[config.mk]
export PLATFORM = asap7
export DESIGN_NAME = shift_exec_stage
export DESIGN_NICKNAME = d
export VERILOG_FILES = /design/src/rtl/shift_exec_stage.sv
export SDC_FILE = /design/constraint.sdc
export NUM_CORES = 1
export LEC_CHECK = 0
export ABC_AREA = 1
export BUFFER_PORTS_ARGS = -buffer_cell BUFx3_ASAP7_75t_R
export CORE_UTILIZATION = 39
export CORNER = WC
export CTS_CLUSTER_DIAMETER = 10
export DETAILED_ROUTE_END_ITERATION = 6
export PLACE_DENSITY = 0.67
export SLEW_MARGIN = 20
export SYNTH_ARGS = -nofsm -noshare
export SYNTH_HDL_FRONTEND = slang
export SYNTH_SLANG_ARGS = --single-unit
[constraint.sdc]
# times in ps, capacitances in fF
create_clock -name clk -period 800 [get_ports clk]
set_input_delay 240 -clock clk [delete_from_list [all_inputs] [get_ports clk]]
set_output_delay 240 -clock clk [all_outputs]
set_load 2 [all_outputs]
[src/rtl/shift_exec_stage.sv]
// Two-stage pipelined shift/rotate unit for the cog ALU: ROR/ROL/SHR/SHL/RCR/RCL/SAR/REV
// with Z/C flags, valid/ready handshake, carry forwarding between in-flight ops and flush.
module shift_exec_stage (
  input  logic        clk,
  input  logic        reset,
  input  logic        flush,
  input  logic        in_valid,
  output logic        in_ready,
  input  logic [2:0]  in_op,
  input  logic [31:0] in_d,
  input  logic [4:0]  in_s,
  input  logic        in_c,
  input  logic        in_wz,
  input  logic        in_wc,
  input  logic        in_wr,
  input  logic [8:0]  in_dst,
  output logic        out_valid,
  input  logic        out_ready,
  output logic [31:0] out_q,
  output logic        out_z,
  output logic        out_c,
  output logic        out_wz,
  output logic        out_wc,
  output logic        out_wr,
  output logic [8:0]  out_dst,
  output logic        busy
);

  typedef enum logic [2:0] {
    OP_ROR = 3'd0,
    OP_ROL = 3'd1,
    OP_SHR = 3'd2,
    OP_SHL = 3'd3,
    OP_RCR = 3'd4,
    OP_RCL = 3'd5,
    OP_SAR = 3'd6,
    OP_REV = 3'd7
  } op_e;

  function automatic logic [31:0] bit_rev(input logic [31:0] d);
    logic [31:0] r;
    r = 32'd0;
    for (int i = 0; i < 32; i++) begin
      r[i] = d[31 - i];
    end
    return r;
  endfunction

  // Returns {carry, result}. Rotates use a doubled operand so any n in 0..31 is one shift.
  function automatic logic [32:0] shift_calc(input logic [2:0] op, input logic [31:0] d,
                                             input logic [4:0] n, input logic c);
    logic [63:0] dd;
    logic [32:0] v;
    logic [65:0] ww;
    logic [31:0] q;
    logic        co;
    dd = {d, d};
    v  = 33'd0;
    ww = 66'd0;
    q  = d;
    co = d[0];
    case (op)
      OP_ROR: begin
        dd = dd >> n;
        q  = dd[31:0];
        co = d[0];
      end
      OP_ROL: begin
        dd = dd << n;
        q  = dd[63:32];
        co = d[31];
      end
      OP_SHR: begin
        q  = d >> n;
        co = d[0];
      end
      OP_SHL: begin
        q  = d << n;
        co = d[31];
      end
      OP_RCR: begin
        v  = {d, c};
        ww = {v, v} >> n;
        q  = ww[32:1];
        co = ww[0];
      end
      OP_RCL: begin
        v  = {c, d};
        ww = {v, v} << n;
        q  = ww[64:33];
        co = ww[65];
      end
      OP_SAR: begin
        q  = $signed(d) >>> n;
        co = d[0];
      end
      OP_REV: begin
        q  = bit_rev(d) >> n;
        co = d[0];
      end
      default: begin
        q  = d;
        co = d[0];
      end
    endcase
    return {co, q};
  endfunction

  logic        s1_valid_r;
  logic [2:0]  s1_op_r;
  logic [31:0] s1_d_r;
  logic [4:0]  s1_n_r;
  logic        s1_c_r;
  logic        s1_wz_r;
  logic        s1_wc_r;
  logic        s1_wr_r;
  logic [8:0]  s1_dst_r;

  logic        s2_valid_r;
  logic [31:0] s2_q_r;
  logic        s2_z_r;
  logic        s2_c_r;
  logic        s2_wz_r;
  logic        s2_wc_r;
  logic        s2_wr_r;
  logic [8:0]  s2_dst_r;

  logic        pop_s;
  logic        s2_free_s;
  logic        s1_adv_s;
  logic        accept_s;
  logic [32:0] s1_res_s;
  logic        c1_s;

  assign out_valid = s2_valid_r & ~flush;
  assign pop_s     = out_valid & out_ready;
  assign s2_free_s = ~s2_valid_r | pop_s;
  assign s1_adv_s  = s1_valid_r & s2_free_s;
  assign in_ready  = (~s1_valid_r | s2_free_s) & ~flush;
  assign accept_s  = in_valid & in_ready;
  assign busy      = s1_valid_r | s2_valid_r;
  assign s1_res_s  = shift_calc(s1_op_r, s1_d_r, s1_n_r, s1_c_r);

  // Carry for the incoming op: youngest in-flight op that writes C, else the architectural flag.
  always_comb begin
    c1_s = in_c;
    if (s1_valid_r && s1_wc_r) begin
      c1_s = s1_res_s[32];
    end else if (s2_valid_r && s2_wc_r) begin
      c1_s = s2_c_r;
    end else begin
      c1_s = in_c;
    end
  end

  // Stage 1 operand register.
  always_ff @(posedge clk or posedge reset) begin
    if (reset) begin
      s1_valid_r <= 1'b0;
      s1_op_r    <= 3'd0;
      s1_d_r     <= 32'd0;
      s1_n_r     <= 5'd0;
      s1_c_r     <= 1'b0;
      s1_wz_r    <= 1'b0;
      s1_wc_r    <= 1'b0;
      s1_wr_r    <= 1'b0;
      s1_dst_r   <= 9'd0;
    end else if (flush) begin
      s1_valid_r <= 1'b0;
    end else if (accept_s) begin
      s1_valid_r <= 1'b1;
      s1_op_r    <= in_op;
      s1_d_r     <= in_d;
      s1_n_r     <= in_s;
      s1_c_r     <= c1_s;
      s1_wz_r    <= in_wz;
      s1_wc_r    <= in_wc;
      s1_wr_r    <= in_wr;
      s1_dst_r   <= in_dst;
    end else if (s1_adv_s) begin
      s1_valid_r <= 1'b0;
    end
  end

  // Stage 2 result register; drives the output bundle directly.
  always_ff @(posedge clk or posedge reset) begin
    if (reset) begin
      s2_valid_r <= 1'b0;
      s2_q_r     <= 32'd0;
      s2_z_r     <= 1'b0;
      s2_c_r     <= 1'b0;
      s2_wz_r    <= 1'b0;
      s2_wc_r    <= 1'b0;
      s2_wr_r    <= 1'b0;
      s2_dst_r   <= 9'd0;
    end else if (flush) begin
      s2_valid_r <= 1'b0;
    end else if (s1_adv_s) begin
      s2_valid_r <= 1'b1;
      s2_q_r     <= s1_res_s[31:0];
      s2_z_r     <= (s1_res_s[31:0] == 32'd0);
      s2_c_r     <= s1_res_s[32];
      s2_wz_r    <= s1_wz_r;
      s2_wc_r    <= s1_wc_r;
      s2_wr_r    <= s1_wr_r;
      s2_dst_r   <= s1_dst_r;
    end else if (pop_s) begin
      s2_valid_r <= 1'b0;
    end
  end

  assign out_q   = s2_q_r;
  assign out_z   = s2_z_r;
  assign out_c   = s2_c_r;
  assign out_wz  = s2_wz_r;
  assign out_wc  = s2_wc_r;
  assign out_wr  = s2_wr_r;
  assign out_dst = s2_dst_r;

endmodule

Yosys cells after proc, flatten, opt, wreduce, memory -nomap -nowiden
Cells that the tools add are included.
{"block": "word_totals", "romBits": 0, "in_bits": 58, "mem_count": 0, "reg_bits": 101, "latchBits": 0, "mem_bits_rw": 0}
{"block": "op_classes", "shifts": 8, "addsub": 0, "muxes": 10, "n_mul": 0, "n_div": 0, "bitwise": 11, "n_reduce_logical": 10, "n_eq_ne": 7, "n_lt_le_gt_ge": 0}
{"op": "32-bit case mux with 8 select lines", "count": 1}
{"op": "66-bit by 5-bit left shift with 66-bit output", "count": 1}
{"op": "66-bit by 5-bit >> shifter with 33-bit output", "count": 1}
{"op": "64-bit by 5-bit left shift with 64-bit output", "count": 1}
{"op": "32-bit by 5-bit >> shifter with 32-bit output", "count": 2}
{"op": "64-bit by 5-bit >> shifter with 32-bit output", "count": 1}
{"op": "32-bit logical NOT", "count": 1}
{"op": "32-bit by 5-bit left shift with 32-bit output", "count": 1}
{"op": "32-bit by 5-bit >>> shifter with 32-bit output", "count": 1}
{"op": "3-bit == test, second input constant", "count": 4}
{"op": "1-bit two-way mux", "count": 8}
{"op": "3-bit by 2-bit == test with 1-bit output, second input constant", "count": 2}
{"op": "3-bit nonzero test", "count": 2}
{"op": "1-bit AND", "count": 5}
{"op": "1-bit case mux with 4 select lines", "count": 1}
{"op": "2-bit AND reduction", "count": 2}
{"op": "4-bit OR reduction", "count": 1}
{"op": "3-bit by 1-bit == test with 1-bit output, second input constant", "count": 1}
{"op": "3-bit logical NOT", "count": 1}
{"op": "1-bit inverter", "count": 3}
{"op": "1-bit bitwise OR", "count": 3}
{"op": "1-bit logical AND", "count": 2}
{"op": "2-bit OR reduction", "count": 1}

Longest topological paths before layout
Gate-level depths: netlist of run 1.
{"block": "logic_depth", "depth_word": 9, "depth_mapped": 19, "ltp_nobuf": 17}

Least setup slack after synthesis of run 1
OpenSTA, ideal clock, no wires.
{"block": "synth_timing", "path_type": "in2out", "start": "input flush", "end": "output in_ready", "stages": 6, "arrival_ps": 443.9, "slack_ps": 116.1, "path_cell_list": "INVx1 -> AO21x1 -> INVx1 -> AO21x1 -> INVx1 -> BUFx2"}
{"block": "synth_between", "elab_chain_len": 6}
{"element": "start, declared", "line_no": "6", "text": "input logic flush,"}
{"element": "1-bit inverter (no line) *"}
{"element": "1-bit AND", "line_no": "135", "text": "assign out_valid = s2_valid_r & ~flush;"}
{"element": "1-bit AND", "line_no": "136", "text": "assign pop_s = out_valid & out_ready;"}
{"element": "1-bit bitwise OR", "line_no": "137", "text": "assign s2_free_s = ~s2_valid_r | pop_s;"}
{"element": "1-bit bitwise OR", "line_no": "139", "text": "assign in_ready = (~s1_valid_r | s2_free_s) & ~flush;"}
{"element": "1-bit AND *", "line_no": "139"}
{"element": "end, declared", "line_no": "8", "text": "output logic in_ready,"}
Mark *: on every way between the ends. The rest lies on a longest branch, timed or not.

Final worst setup path of run 1
{"block": "layout_timing", "start": "register s1_n_r[1]", "end": "register s2_z_r (netlist: out_z)"}
{"block": "layout_between", "elab_chain_len": 3, "word_cells_on_any_way": 10, "classes_between": "8 x shift; 1 x mux; 1 x reduce/logical"}
{"element": "start, declared", "line_no": "112", "text": "logic [4:0] s1_n_r;"}
{"element": "start signal, assigned", "line_no": "174", "text": "s1_n_r <= in_s;"}
{"element": "32-bit by 5-bit >> shifter with 32-bit output, or another cell as far along", "line_no": "98", "text": "q = bit_rev(d) >> n;"}
{"element": "32-bit case mux with 8 select lines *", "line_no": "62", "text": "case (op)"}
{"element": "32-bit logical NOT *", "line_no": "201", "text": "s2_z_r <= (s1_res_s[31:0] == 32'd0);"}
{"element": "end signal, assigned", "line_no": "201"}
{"element": "end, declared", "line_no": "121", "text": "logic s2_z_r;"}
Marked as above.
A chain may end at the register's enable or synchronous reset.

==> flow_metrics.py, run 1 <==
metrics = {
    "sta": {
        "fin_crit_ps": 769,
        "layout_setup_ws_ps": 31.0,
        "worst_slew_pin_slew_ps": 250,
        "rsz0062_at_grt": "false",
        "fin_crit_sh_pct": 96.1,
        "fin_skew_ps": 7.27,
        "slew_headroom_pct": 21.8,
        "hold_viol_final": 0,
        "setup_viol": 0,
        "maxSlewViolCount": 0,
        "tns_ps": 0,
        "clock.fmax_ghz": 1.30,
    },
    "final_layout": {
        "num-fill-cells": 3348,
        "syn_to_final_growth_pct": 6.42,
        "final_layout_size_suffix_gt1_share_pct": 12.3,
        "finalNetCount": 2434,
        "diodes": 0,
        "finish.instance_area_um2": 273,
        "final_common_cell": "OAI21x1",
        "layout_common_cells": "OAI21x1 (578), AOI21x1 (514), INVx1 (185)",
        "instances_no_fill": 2617,
    },
    "worst_setup_path": {
        "max_stage_delay_ps": 127,
        "crit_slowest_cell": "DFFASRHQNx1",
        "cp.depth": 16,
        "regToRegEndpoint": "out_z$_DFFE_PP0P_",
        "crit_required_ps": 879,
        "r2r_start": "s1_n_r[1]$_DFFE_PP0P_",
        "crit_end": "out_z$_DFFE_PP0P_",
        "critical_path_class": "reg2reg",
        "cp_common_cell": "NAND2x1",
        "crit_path_start_kind": "flip-flop",
        "rr_worst_depth": 16,
        "path_max_fanout": 24,
        "crit_start": "s1_n_r[1]$_DFFE_PP0P_",
        "critical_path.top_delay_family": "compound AO/OA/AOI/OAI gates",
        "crit_chain": "BUFx6f -> BUFx3 -> OAI21x1 -> AOI21x1 -> INVx1 -> AO21x1 -> AOI21x1 -> OAI21x1 -> NAND2x1 -> NOR2x1 -> NAND2x1 -> NOR2x1 -> NAND2x1 -> NOR2x1 -> NAND2x1 -> OAI21x1",
        "regToRegSetupSlack_ps": 31,
        "crit_path_end_kind": "flip-flop",
        "path_buf_inv": 3,
        "arrival_ps": 848,
    },
    "placement": {
        "placed_cells": 2595,
        "dpl.hpwl_mm": 6.77,
        "portBuffers": 106,
        "pre_cts_slack_ps": 47.7,
        "gp_congestion": 0.697,
        "dpl_cell_area_um2": 269,
    },
    "floorplan": {
        "io-pin-count": 107,
        "die_w_um": 27.6,
        "fp.dieH_um": 27.6,
        "start_util_pct": 39.5,
        "core_area_um2": 650,
        "num_rows": 94,
        "die_area_um2": 764,
    },
    "pwr": {
        "p_leak_nw": 2830,
        "p_comb_share_pct": 73.9,
        "p_int_uw": 406,
        "switchingPower_uw": 542,
        "p_per_area_nw_per_um2": 3480,
        "switching_share_pct": 57.0,
        "total_power_uw": 951,
        "clkPwrFrac_pct": 8.8,
        "ir_drop_mv": 1.37,
        "pwr-share-seq_pct": 17.3,
    },
    "clock_network": {
        "postCtsHoldBufs": 0,
        "cts_resized": 0,
        "clock_sinks": 101,
        "cts_setup_buffers": 0,
        "cts_buffers": 9,
        "cts_buffer_depth": 2,
        "clkLatencyLatePin_ps": 89,
        "htreeDepth": 3,
        "cts-root-buf": "BUFx8",
        "clk_pin_slew_ps": 31,
        "cts_tree": "done",
    },
    "routing": {
        "drc": 0,
        "drtPass1Iterations": 4,
        "viasPerCell": 8.61,
        "ant_nets": 0,
        "via_count": 22500,
        "drtIter0Drc": 517,
        "wl_per_cell_um": 3.16,
        "wirelength_mm": 8.26,
    },
    "synth": {
        "synth_area_leaders": "OAI21x1 (26%), AOI21x1 (23%), DFFASRHQNx1 (15%), NOR2x1 (5.9%), NAND2x1 (5.2%)",
        "ys_ff_latch": 101,
        "yosys_warnings": 1,
        "synth_top_cell_area_share_pct": 26.3,
        "synth_area_per_cell_um2": 0.114,
        "ys_seq_area_share_pct": 14.9,
        "netlist_area_um2": 257,
        "yosysTopAreaCell": "OAI21x1",
        "yosys.cell_types.count": 34,
        "synth_cells": 2244,
    },
    "global_routing": {
        "grt_max_degree": 70,
        "grt_pass1_vias": 19200,
        "grt_pass1_wl_mm": 12.0,
        "grt_usage_pct": 12.8,
        "grt_overflow": 0,
    },
    "outcome": {
        "outcome": "completed",
    },
    "job": {
        "maxCapViolCount": 0,
    },
    "min_path": {
        "min_path_type": "reg2reg",
    },
}
final cells by class:
class                      instances  area, um^2  share of cell area, %
clock buffer                      11        1.95                  0.716
clock inverter                     5       0.700                  0.256
inverter                         202        9.45                   3.46
multi-input combinational       1766         192                   70.4
sequential                       101        38.3                   14.0
tap                              236        6.88                   2.52
tie                              101        4.42                   1.62
timing repair buffer             195        19.0                   6.96
power by group through the flow:
stage | sequential (mW) | combinational, mW | clock [mW]
after floorplan | 0.158 | 0.571 | 0
after global placement | 0.166 | 0.681 | 0
after detailed placement | 0.166 | 0.686 | 0
after CTS | 0.164 | 0.687 | 0.0855
after global routing | 0.166 | 0.725 | 0.0892
final | 0.164 | 0.703 | 0.0840
layer usage:
layer	vias up	global-route usage, %	wire length, um
M1	7923	-	-
M4	193	5.95	1310
M3	2004	24.3	3830
M2	12400	29.4	2800
M7	-	0	0
M5	2	3.37	318
M6	0	0	0
tightest hold or removal path, cell delays in order, from the launching register on:
cell and delay (ps):
DFFASRHQNx1 80, INVx1 16, AO21x1 32
logic make-up (layout without fill, tap and decap cells):
group                  count (synthesis)  count (layout)  synth area share, %
other                                  1             101               0.0171
buffers and inverters                376             413                 10.1
AND/OR/NAND/NOR                      506             506                 19.3
flip-flops                           101             101                 14.9
AO/OA/AOI/OAI                       1260            1260                 55.6
sequential cells by signal, indices dropped and copies added (netlist names):
name / cells
out_q: 32
s1_d_r: 32
out_dst: 9
s1_dst_r: 9
s1_n_r: 5
s1_op_r: 3
out_c: 1
out_wc: 1
out_wr: 1
out_wz: 1
out_z: 1
s1_c_r: 1
s1_valid_r: 1
s1_wc_r: 1
s1_wr_r: 1
s1_wz_r: 1
s2_valid_r: 1
per-stage QoR:
stage               hold slack, ps  util, %
global placement               101     41.3
finish                        98.2     42.0
detailed placement             102     41.4
global route                   101     42.0
floorplan                     86.8        -
CTS                           98.4     41.8
synthesized netlist by cell type:
cell type	n
AND2x2	29
AND3x1	66
AO21x1	142
AO221x1	1
AO22x1	1
AO32x1	1
AOI21x1	514
AOI22x1	3
BUFx12f	4
BUFx2	58
BUFx3	60
BUFx4	15
BUFx4f	13
BUFx5	12
BUFx6f	12
DFFASRHQNx1	101
INVx1	190
INVx2	8
INVx3	1
INVx4	1
INVx5	1
INVx8	1
NAND2x1	153
NAND2x2	2
NAND3x1	52
NOR2x1	173
NOR2x2	14
NOR3x1	8
OA21x2	19
OAI21x1	578
OAI22x1	1
OR2x2	2
OR3x1	7
TIEHIx1	1
how the worst min path moves through the flow:
stage                                 start                      end  cells past startpoint  slack, ps
finish              s1_dst_r[5]$_DFFE_PP0P_   out_dst[5]$_DFFE_PP0P_                      2         98
global route        s1_dst_r[5]$_DFFE_PP0P_   out_dst[5]$_DFFE_PP0P_                      2        101
CTS                 s1_dst_r[5]$_DFFE_PP0P_   out_dst[5]$_DFFE_PP0P_                      2         98
detailed placement  s1_dst_r[0]$_DFFE_PP0P_  s1_dst_r[0]$_DFFE_PP0P_                      2        102
global placement    s1_dst_r[2]$_DFFE_PP0P_   out_dst[2]$_DFFE_PP0P_                      2        101
floorplan                s1_c_r$_DFFE_PP0P_       s1_c_r$_DFFE_PP0P_                      1         87
Power figures use the tool's default switching activity.
==> run 2, diff against run 1 <==
--- a/config.mk
+++ b/config.mk
@@ -7,6 +7,7 @@
 export LEC_CHECK = 0
 export ABC_AREA = 1
 export BUFFER_PORTS_ARGS = -buffer_cell BUFx3_ASAP7_75t_R
+export CORE_ASPECT_RATIO = 1.4
 export CORE_UTILIZATION = 39
 export CORNER = WC
 export CTS_CLUSTER_DIAMETER = 10
==> flow_metrics.py, run 2 (same netlist as run 1, synthesis figures left out) <==
metrics = {
    "clock_network": {
        "cts_buffers": 9,
        "clk_pin_slew_ps": 34,
        "cts-root-buf": "BUFx8",
        "clkLatencyLatePin_ps": 87,
        "cts_setup_buffers": 0,
        "cts_buffer_depth": 2,
        "postCtsHoldBufs": 0,
        "htreeDepth": 3,
        "cts_resized": 0,
        "cts_tree": "done",
        "clock_sinks": 101,
    },
    "placement": {
        "portBuffers": 106,
        "dpl_cell_area_um2": 270,
        "gp_congestion": 0.734,
        "dpl.hpwl_mm": 7.09,
    },
    "floorplan": {
        "num_rows": 112,
        "die_area_um2": 766,
        "start_util_pct": 39.3,
        "die_w_um": 23.7,
        "core_area_um2": 653,
        "io-pin-count": 107,
        "fp.dieH_um": 32.3,
    },
    "routing": {
        "via_count": 22100,
        "drtIter0Drc": 438,
        "drtPass1Iterations": 6,
        "drc": 0,
        "ant_nets": 0,
        "wirelength_mm": 8.39,
        "viasPerCell": 8.44,
        "wl_per_cell_um": 3.20,
    },
    "worst_setup_path": {
        "crit_path_end_kind": "flip-flop",
        "regToRegEndpoint": "out_z$_DFFE_PP0P_",
        "path_max_fanout": 24,
        "crit_end": "out_z$_DFFE_PP0P_",
        "rr_worst_depth": 15,
        "regToRegSetupSlack_ps": 41,
        "crit_start": "s1_n_r[0]$_DFFE_PP0P_",
        "crit_path_start_kind": "flip-flop",
        "critical_path_class": "reg2reg",
        "arrival_ps": 818,
        "r2r_start": "s1_n_r[0]$_DFFE_PP0P_",
        "crit_required_ps": 859,
    },
    "sta": {
        "rsz0062_at_grt": "false",
        "tns_ps": 0,
        "hold_viol_final": 0,
        "fin_crit_ps": 759,
        "whs_ps": 96.6,
        "worst_slew_pin_slew_ps": 249,
        "slew_headroom_pct": 22.0,
        "maxSlewViolCount": 0,
        "fin_crit_sh_pct": 94.9,
        "fin_skew_ps": 5.91,
        "clock.fmax_ghz": 1.32,
        "setup_viol": 0,
    },
    "global_routing": {
        "grt.busiest_layer": "M3",
        "grt_usage_pct": 13.1,
        "grt_overflow": 0,
        "use_m4_pct": 2.28,
        "grt_pass1_vias": 19700,
        "grt_max_degree": 55,
        "grt_pass1_wl_mm": 12.1,
        "use_m3_pct": 27.6,
        "use_m2_pct": 25.7,
    },
    "final_layout": {
        "num-fill-cells": 3310,
        "finish.instance_area_um2": 273,
        "syn_to_final_growth_pct": 6.49,
        "multi_input_area_um2": 192,
        "final_common_cell": "OAI21x1",
        "final_layout_size_suffix_gt1_share_pct": 13.0,
        "regArea_um2": 38.3,
        "layout_common_cells": "OAI21x1 (578), AOI21x1 (514), INVx1 (185)",
        "finalNetCount": 2451,
        "diodes": 0,
    },
    "pwr": {
        "ir_drop_mv": 1.52,
        "p_leak_nw": 2840,
        "total_power_uw": 949,
        "p_per_area_nw_per_um2": 3480,
    },
    "job": {
        "maxCapViolCount": 0,
    },
    "min_path": {
        "min_path_type": "reg2reg",
    },
    "outcome": {
        "outcome": "completed",
    },
}
==> run 2: worst min path at each step <==
stage,startpoint,endpoint,depth (start not counted),slack (ps)
after floorplan,s1_c_r$_DFFE_PP0P_,s1_c_r$_DFFE_PP0P_,1,87
after global placement,s1_dst_r[4]$_DFFE_PP0P_,out_dst[4]$_DFFE_PP0P_,2,101
after detailed placement,s1_dst_r[2]$_DFFE_PP0P_,out_dst[2]$_DFFE_PP0P_,2,102
after CTS,s1_dst_r[6]$_DFFE_PP0P_,out_dst[6]$_DFFE_PP0P_,2,98
after global routing,s1_dst_r[6]$_DFFE_PP0P_,out_dst[6]$_DFFE_PP0P_,2,101
final,s1_dst_r[7]$_DFFE_PP0P_,out_dst[7]$_DFFE_PP0P_,2,97
==> run 2: final cells by class <==
| class | instances | area share [%] |
|---|---|---|
| clock buffers | 9 | 0.576 |
| clock inverters | 7 | 0.454 |
| inverters | 202 | 3.46 |
| multi-input cells | 1766 | 70.4 |
| flip-flops and latches | 101 | 14.0 |
| well taps | 224 | 2.39 |
| tie cells | 101 | 1.62 |
| repair buffers | 212 | 7.10 |
==> run 2: worst max-delay path: stages (launching register included) <==
cell         delay [ps]
DFFASRHQNx1         141
BUFx5                99
NOR2x1               58
INVx1                48
AOI21x1              42
NAND2x1              62
NOR2x1               54
OAI21x1              35
AOI21x1              23
NOR2x1               25
NAND3x1              29
NOR3x1               27
NAND2x1              19
NOR2x1               21
NAND2x1              17
OAI21x1              18
==> run 2: per-stage QoR <==
stage               worst slack (ps)  instances  util [%]
floorplan                       86.3       2344         -
global placement                73.1       2602      41.3
detailed placement              66.0       2602      41.3
CTS                             64.2       2618      41.7
global route                    30.0       2622      41.8
finish                          40.9       2622      41.8
==> run 2: metal layers <==
metal  vias to the layer above  part of all wire [%]  wire length, um
M4                         282                   9.1              766
M2                       12200                    30             2520
M3                        1676                    51             4270
M1                        7957                     -                -
M5                          10                   9.4              788
M7                           -                  0.48               40
M6                          10                 0.048                4
==> run 2: power by group <==
group	switching [mW]	total, mW	leakage, nW	internal (mW)
Clock	0.0491	0.0851	46.3	0.0359
Combinational	0.471	0.702	2570	0.228
Sequential	0.0277	0.163	227	0.135
Total	0.548	0.949	2840	0.399
==> run 3, diff against run 2 <==
--- a/config.mk
+++ b/config.mk
@@ -5,14 +5,15 @@
 export SDC_FILE = /design/constraint.sdc
 export NUM_CORES = 1
 export LEC_CHECK = 0
-export ABC_AREA = 1
+export ABC_AREA = 0
 export BUFFER_PORTS_ARGS = -buffer_cell BUFx3_ASAP7_75t_R
 export CORE_ASPECT_RATIO = 1.4
 export CORE_UTILIZATION = 39
 export CORNER = WC
+export CTS_BUF_LIST = BUFx8_ASAP7_75t_R BUFx16f_ASAP7_75t_R
 export CTS_CLUSTER_DIAMETER = 10
 export DETAILED_ROUTE_END_ITERATION = 6
-export PLACE_DENSITY = 0.67
+export PLACE_DENSITY = 0.62
 export SLEW_MARGIN = 20
 export SYNTH_ARGS = -nofsm -noshare
 export SYNTH_HDL_FRONTEND = slang
==> flow_metrics.py, run 3 <==
metrics = {
    "outcome": {
        "outcome": "completed",
    },
    "clock_network": {
        "cts-root-buf": "BUFx8",
        "cts_buffers": 9,
        "cts_tree": "done",
        "cts_buffer_depth": 2,
        "clk_pin_slew_ps": 32,
        "htreeDepth": 3,
        "clock_sinks": 101,
        "postCtsHoldBufs": 0,
        "clkLatencyLatePin_ps": 90,
    },
    "final_layout": {
        "finalNetCount": 2238,
        "final_layout_size_suffix_gt1_share_pct": 45.9,
        "layout_common_cells": "OA211x2 (211), AO21x1 (193), OA21x2 (179)",
        "diodes": 0,
        "final_common_cell": "OA211x2",
        "instances_no_fill": 2401,
        "syn_to_final_growth_pct": 8.64,
        "finish.instance_area_um2": 260,
    },
    "worst_setup_path": {
        "crit_chain": "OR3x1 -> BUFx2 -> BUFx2 -> AO21x1 -> NOR2x1 -> AOI22x1 -> OA21x2 -> AND4x1 -> AND4x1 -> AND4x1 -> AO32x1",
        "cp_common_cell": "AND4x1",
        "max_stage_delay_ps": 108,
        "arrival_ps": 852,
        "critical_path_class": "reg2reg",
        "crit_path_start_kind": "flip-flop",
        "crit_required_ps": 857,
        "crit_slowest_cell": "AO21x1",
        "path_max_fanout": 13,
        "crit_path_end_kind": "flip-flop",
    },
    "global_routing": {
        "grt_max_degree": 56,
        "grt_overflow": 0,
        "grt_pass1_vias": 21100,
        "grt_pass1_wl_mm": 14.2,
        "grt_usage_pct": 16.9,
    },
    "floorplan": {
        "io-pin-count": 107,
        "fp.dieH_um": 31.3,
        "die_area_um2": 718,
        "core_area_um2": 609,
        "die_w_um": 22.9,
        "num_rows": 108,
        "start_util_pct": 39.3,
    },
    "placement": {
        "pre_cts_slack_ps": 17.2,
        "dpl.hpwl_mm": 8.36,
        "placed_cells": 2383,
        "portBuffers": 106,
        "gp_congestion": 0.765,
        "dpl_cell_area_um2": 257,
    },
    "sta": {
        "layout_setup_ws_ps": 4.86,
        "clock.fmax_ghz": 1.26,
        "worst_slew_pin_slew_ps": 231,
        "tns_ps": 0,
        "rsz0062_at_grt": "false",
        "fin_skew_ps": 8.36,
        "hold_viol_final": 0,
        "setup_viol": 0,
        "maxSlewViolCount": 0,
        "fin_crit_sh_pct": 99.4,
        "fin_crit_ps": 795,
        "whs_ps": 84.6,
        "slew_headroom_pct": 27.8,
    },
    "routing": {
        "drtIter0Drc": 1057,
        "viasPerCell": 10.4,
        "wl_per_cell_um": 4.38,
        "wirelength_mm": 10.5,
        "drc": 0,
        "ant_nets": 0,
        "drtPass1Iterations": 5,
        "via_count": 25000,
    },
    "synth": {
        "synth_top_cell_area_share_pct": 16.0,
        "ys_ff_latch": 101,
        "synth_cells": 2027,
        "yosys_warnings": 1,
        "synthArstFlopShare_pct": 100,
        "synth_area_per_cell_um2": 0.118,
        "yosys.cell_types.count": 43,
        "yosys-top-cells-count": "OA211x2 (211), AO21x1 (193), BUFx2 (192), OA21x2 (179), NAND2x1 (158)",
        "synth_area_leaders": "DFFASRHQNx1 (16%), OA211x2 (10%), OA21x2 (7.6%), AO21x1 (7.1%), BUFx2 (5.8%)",
        "yosysTopAreaCell": "DFFASRHQNx1",
        "ys_seq_area_share_pct": 16.0,
        "synth.most_common_cell": "OA211x2",
        "netlist_area_um2": 239,
        "synth_top_flop_cell": "DFFASRHQNx1",
    },
    "job": {
        "maxCapViolCount": 0,
    },
    "pwr": {
        "pwr-share-seq_pct": 16.8,
        "switchingPower_uw": 501,
        "clkPwrFrac_pct": 8.5,
        "p_per_area_nw_per_um2": 3930,
        "p_leak_nw": 2680,
        "p_comb_share_pct": 74.7,
        "switching_share_pct": 49.1,
        "p_int_uw": 517,
        "ir_drop_mv": 1.32,
    },
    "min_path": {
        "min_path_type": "reg2reg",
    },
}
run 3: routing by layer:
layer  part of all wire [%]  GRT usage, %  vias up  wire [um]
M1                        -             -     8042          -
M2                       26          30.7    12900       2720
M3                       45          33.0     3146       4750
M4                       15          6.14      860       1600
M5                       12          12.3       67       1310
M6                     0.30         0.139       32         32
M7                      1.0          1.51        -        106
run 3: worst max-delay path, delay by kind of cell (launching register included):
| kind | cells | cell delay (ps) |
|---|---|---|
| and+or+nand+nor | 5 | 299 |
| DFF | 1 | 96 |
| AOI/OAI and AO/OA | 4 | 231 |
| buffers and inverters | 2 | 130 |
run 3: through the flow:
| step | utilization, % | total power, mW |
|---|---|---|
| finish | 42.7 | 1.02 |
| global placement | 42.1 | 0.907 |
| global route | 42.7 | 1.03 |
| CTS | 42.6 | 0.995 |
| detailed placement | 42.1 | 0.909 |
| floorplan | - | 0.736 |
run 3: final cells by class:
cell class	instances	area (um^2)
fill	3104	349
multi-input combinational	1611	180
sequential	101	38.3
timing repair buffer	266	23.7
tap	216	6.30
tie	101	4.42
inverter	90	4.16
clock buffer	10	1.75
clock inverter	6	1.33
run 3: cell families (layout without fill, tap and decap cells):
| family | count (synthesis) | in the layout | synth area share [%] |
|---|---|---|---|
| xor gates and xnor gates | 1 | 1 | 0.0670 |
| other | 1 | 101 | 0.0183 |
| and+or+nand+nor | 624 | 624 | 23.9 |
| AOI/OAI and AO/OA | 986 | 986 | 51.3 |
| buffers and inverters | 314 | 372 | 8.76 |
| DFF | 101 | 101 | 16.0 |
run 3: worst paths after layout:
path	startpoint	end	slack, ps	cells past startpoint
min reg2reg	out_q[30]$_DFFE_PP0P_	out_q[30]$_DFFE_PP0P_	85	1
max	s1_op_r[2]$_DFFE_PP0P_	out_z$_DFFE_PP0P_	5	11
min	out_q[30]$_DFFE_PP0P_	out_q[30]$_DFFE_PP0P_	85	1
max in group asynchronous	reset	out_dst[6]$_DFFE_PP0P_	452	3
min in group asynchronous	reset	out_dst[8]$_DFFE_PP0P_	170	2
max reg2reg	s1_op_r[2]$_DFFE_PP0P_	out_z$_DFFE_PP0P_	5	11
run 3: what timing repair did:
item	CTS	global route
setup buffers	0	2
endpoints found under the setup margin	0	1
resized for setup	0	3
run 3: power groups by stage:
stage	clock network, mW	logic [mW]	registers, mW
5_1_grt	0.0915	0.770	0.172
2_1_floorplan	0	0.578	0.158
3_3_place_gp	0	0.733	0.173
6_report	0.0865	0.763	0.172
4_1_cts	0.0871	0.737	0.171
3_5_place_dp	0	0.736	0.174
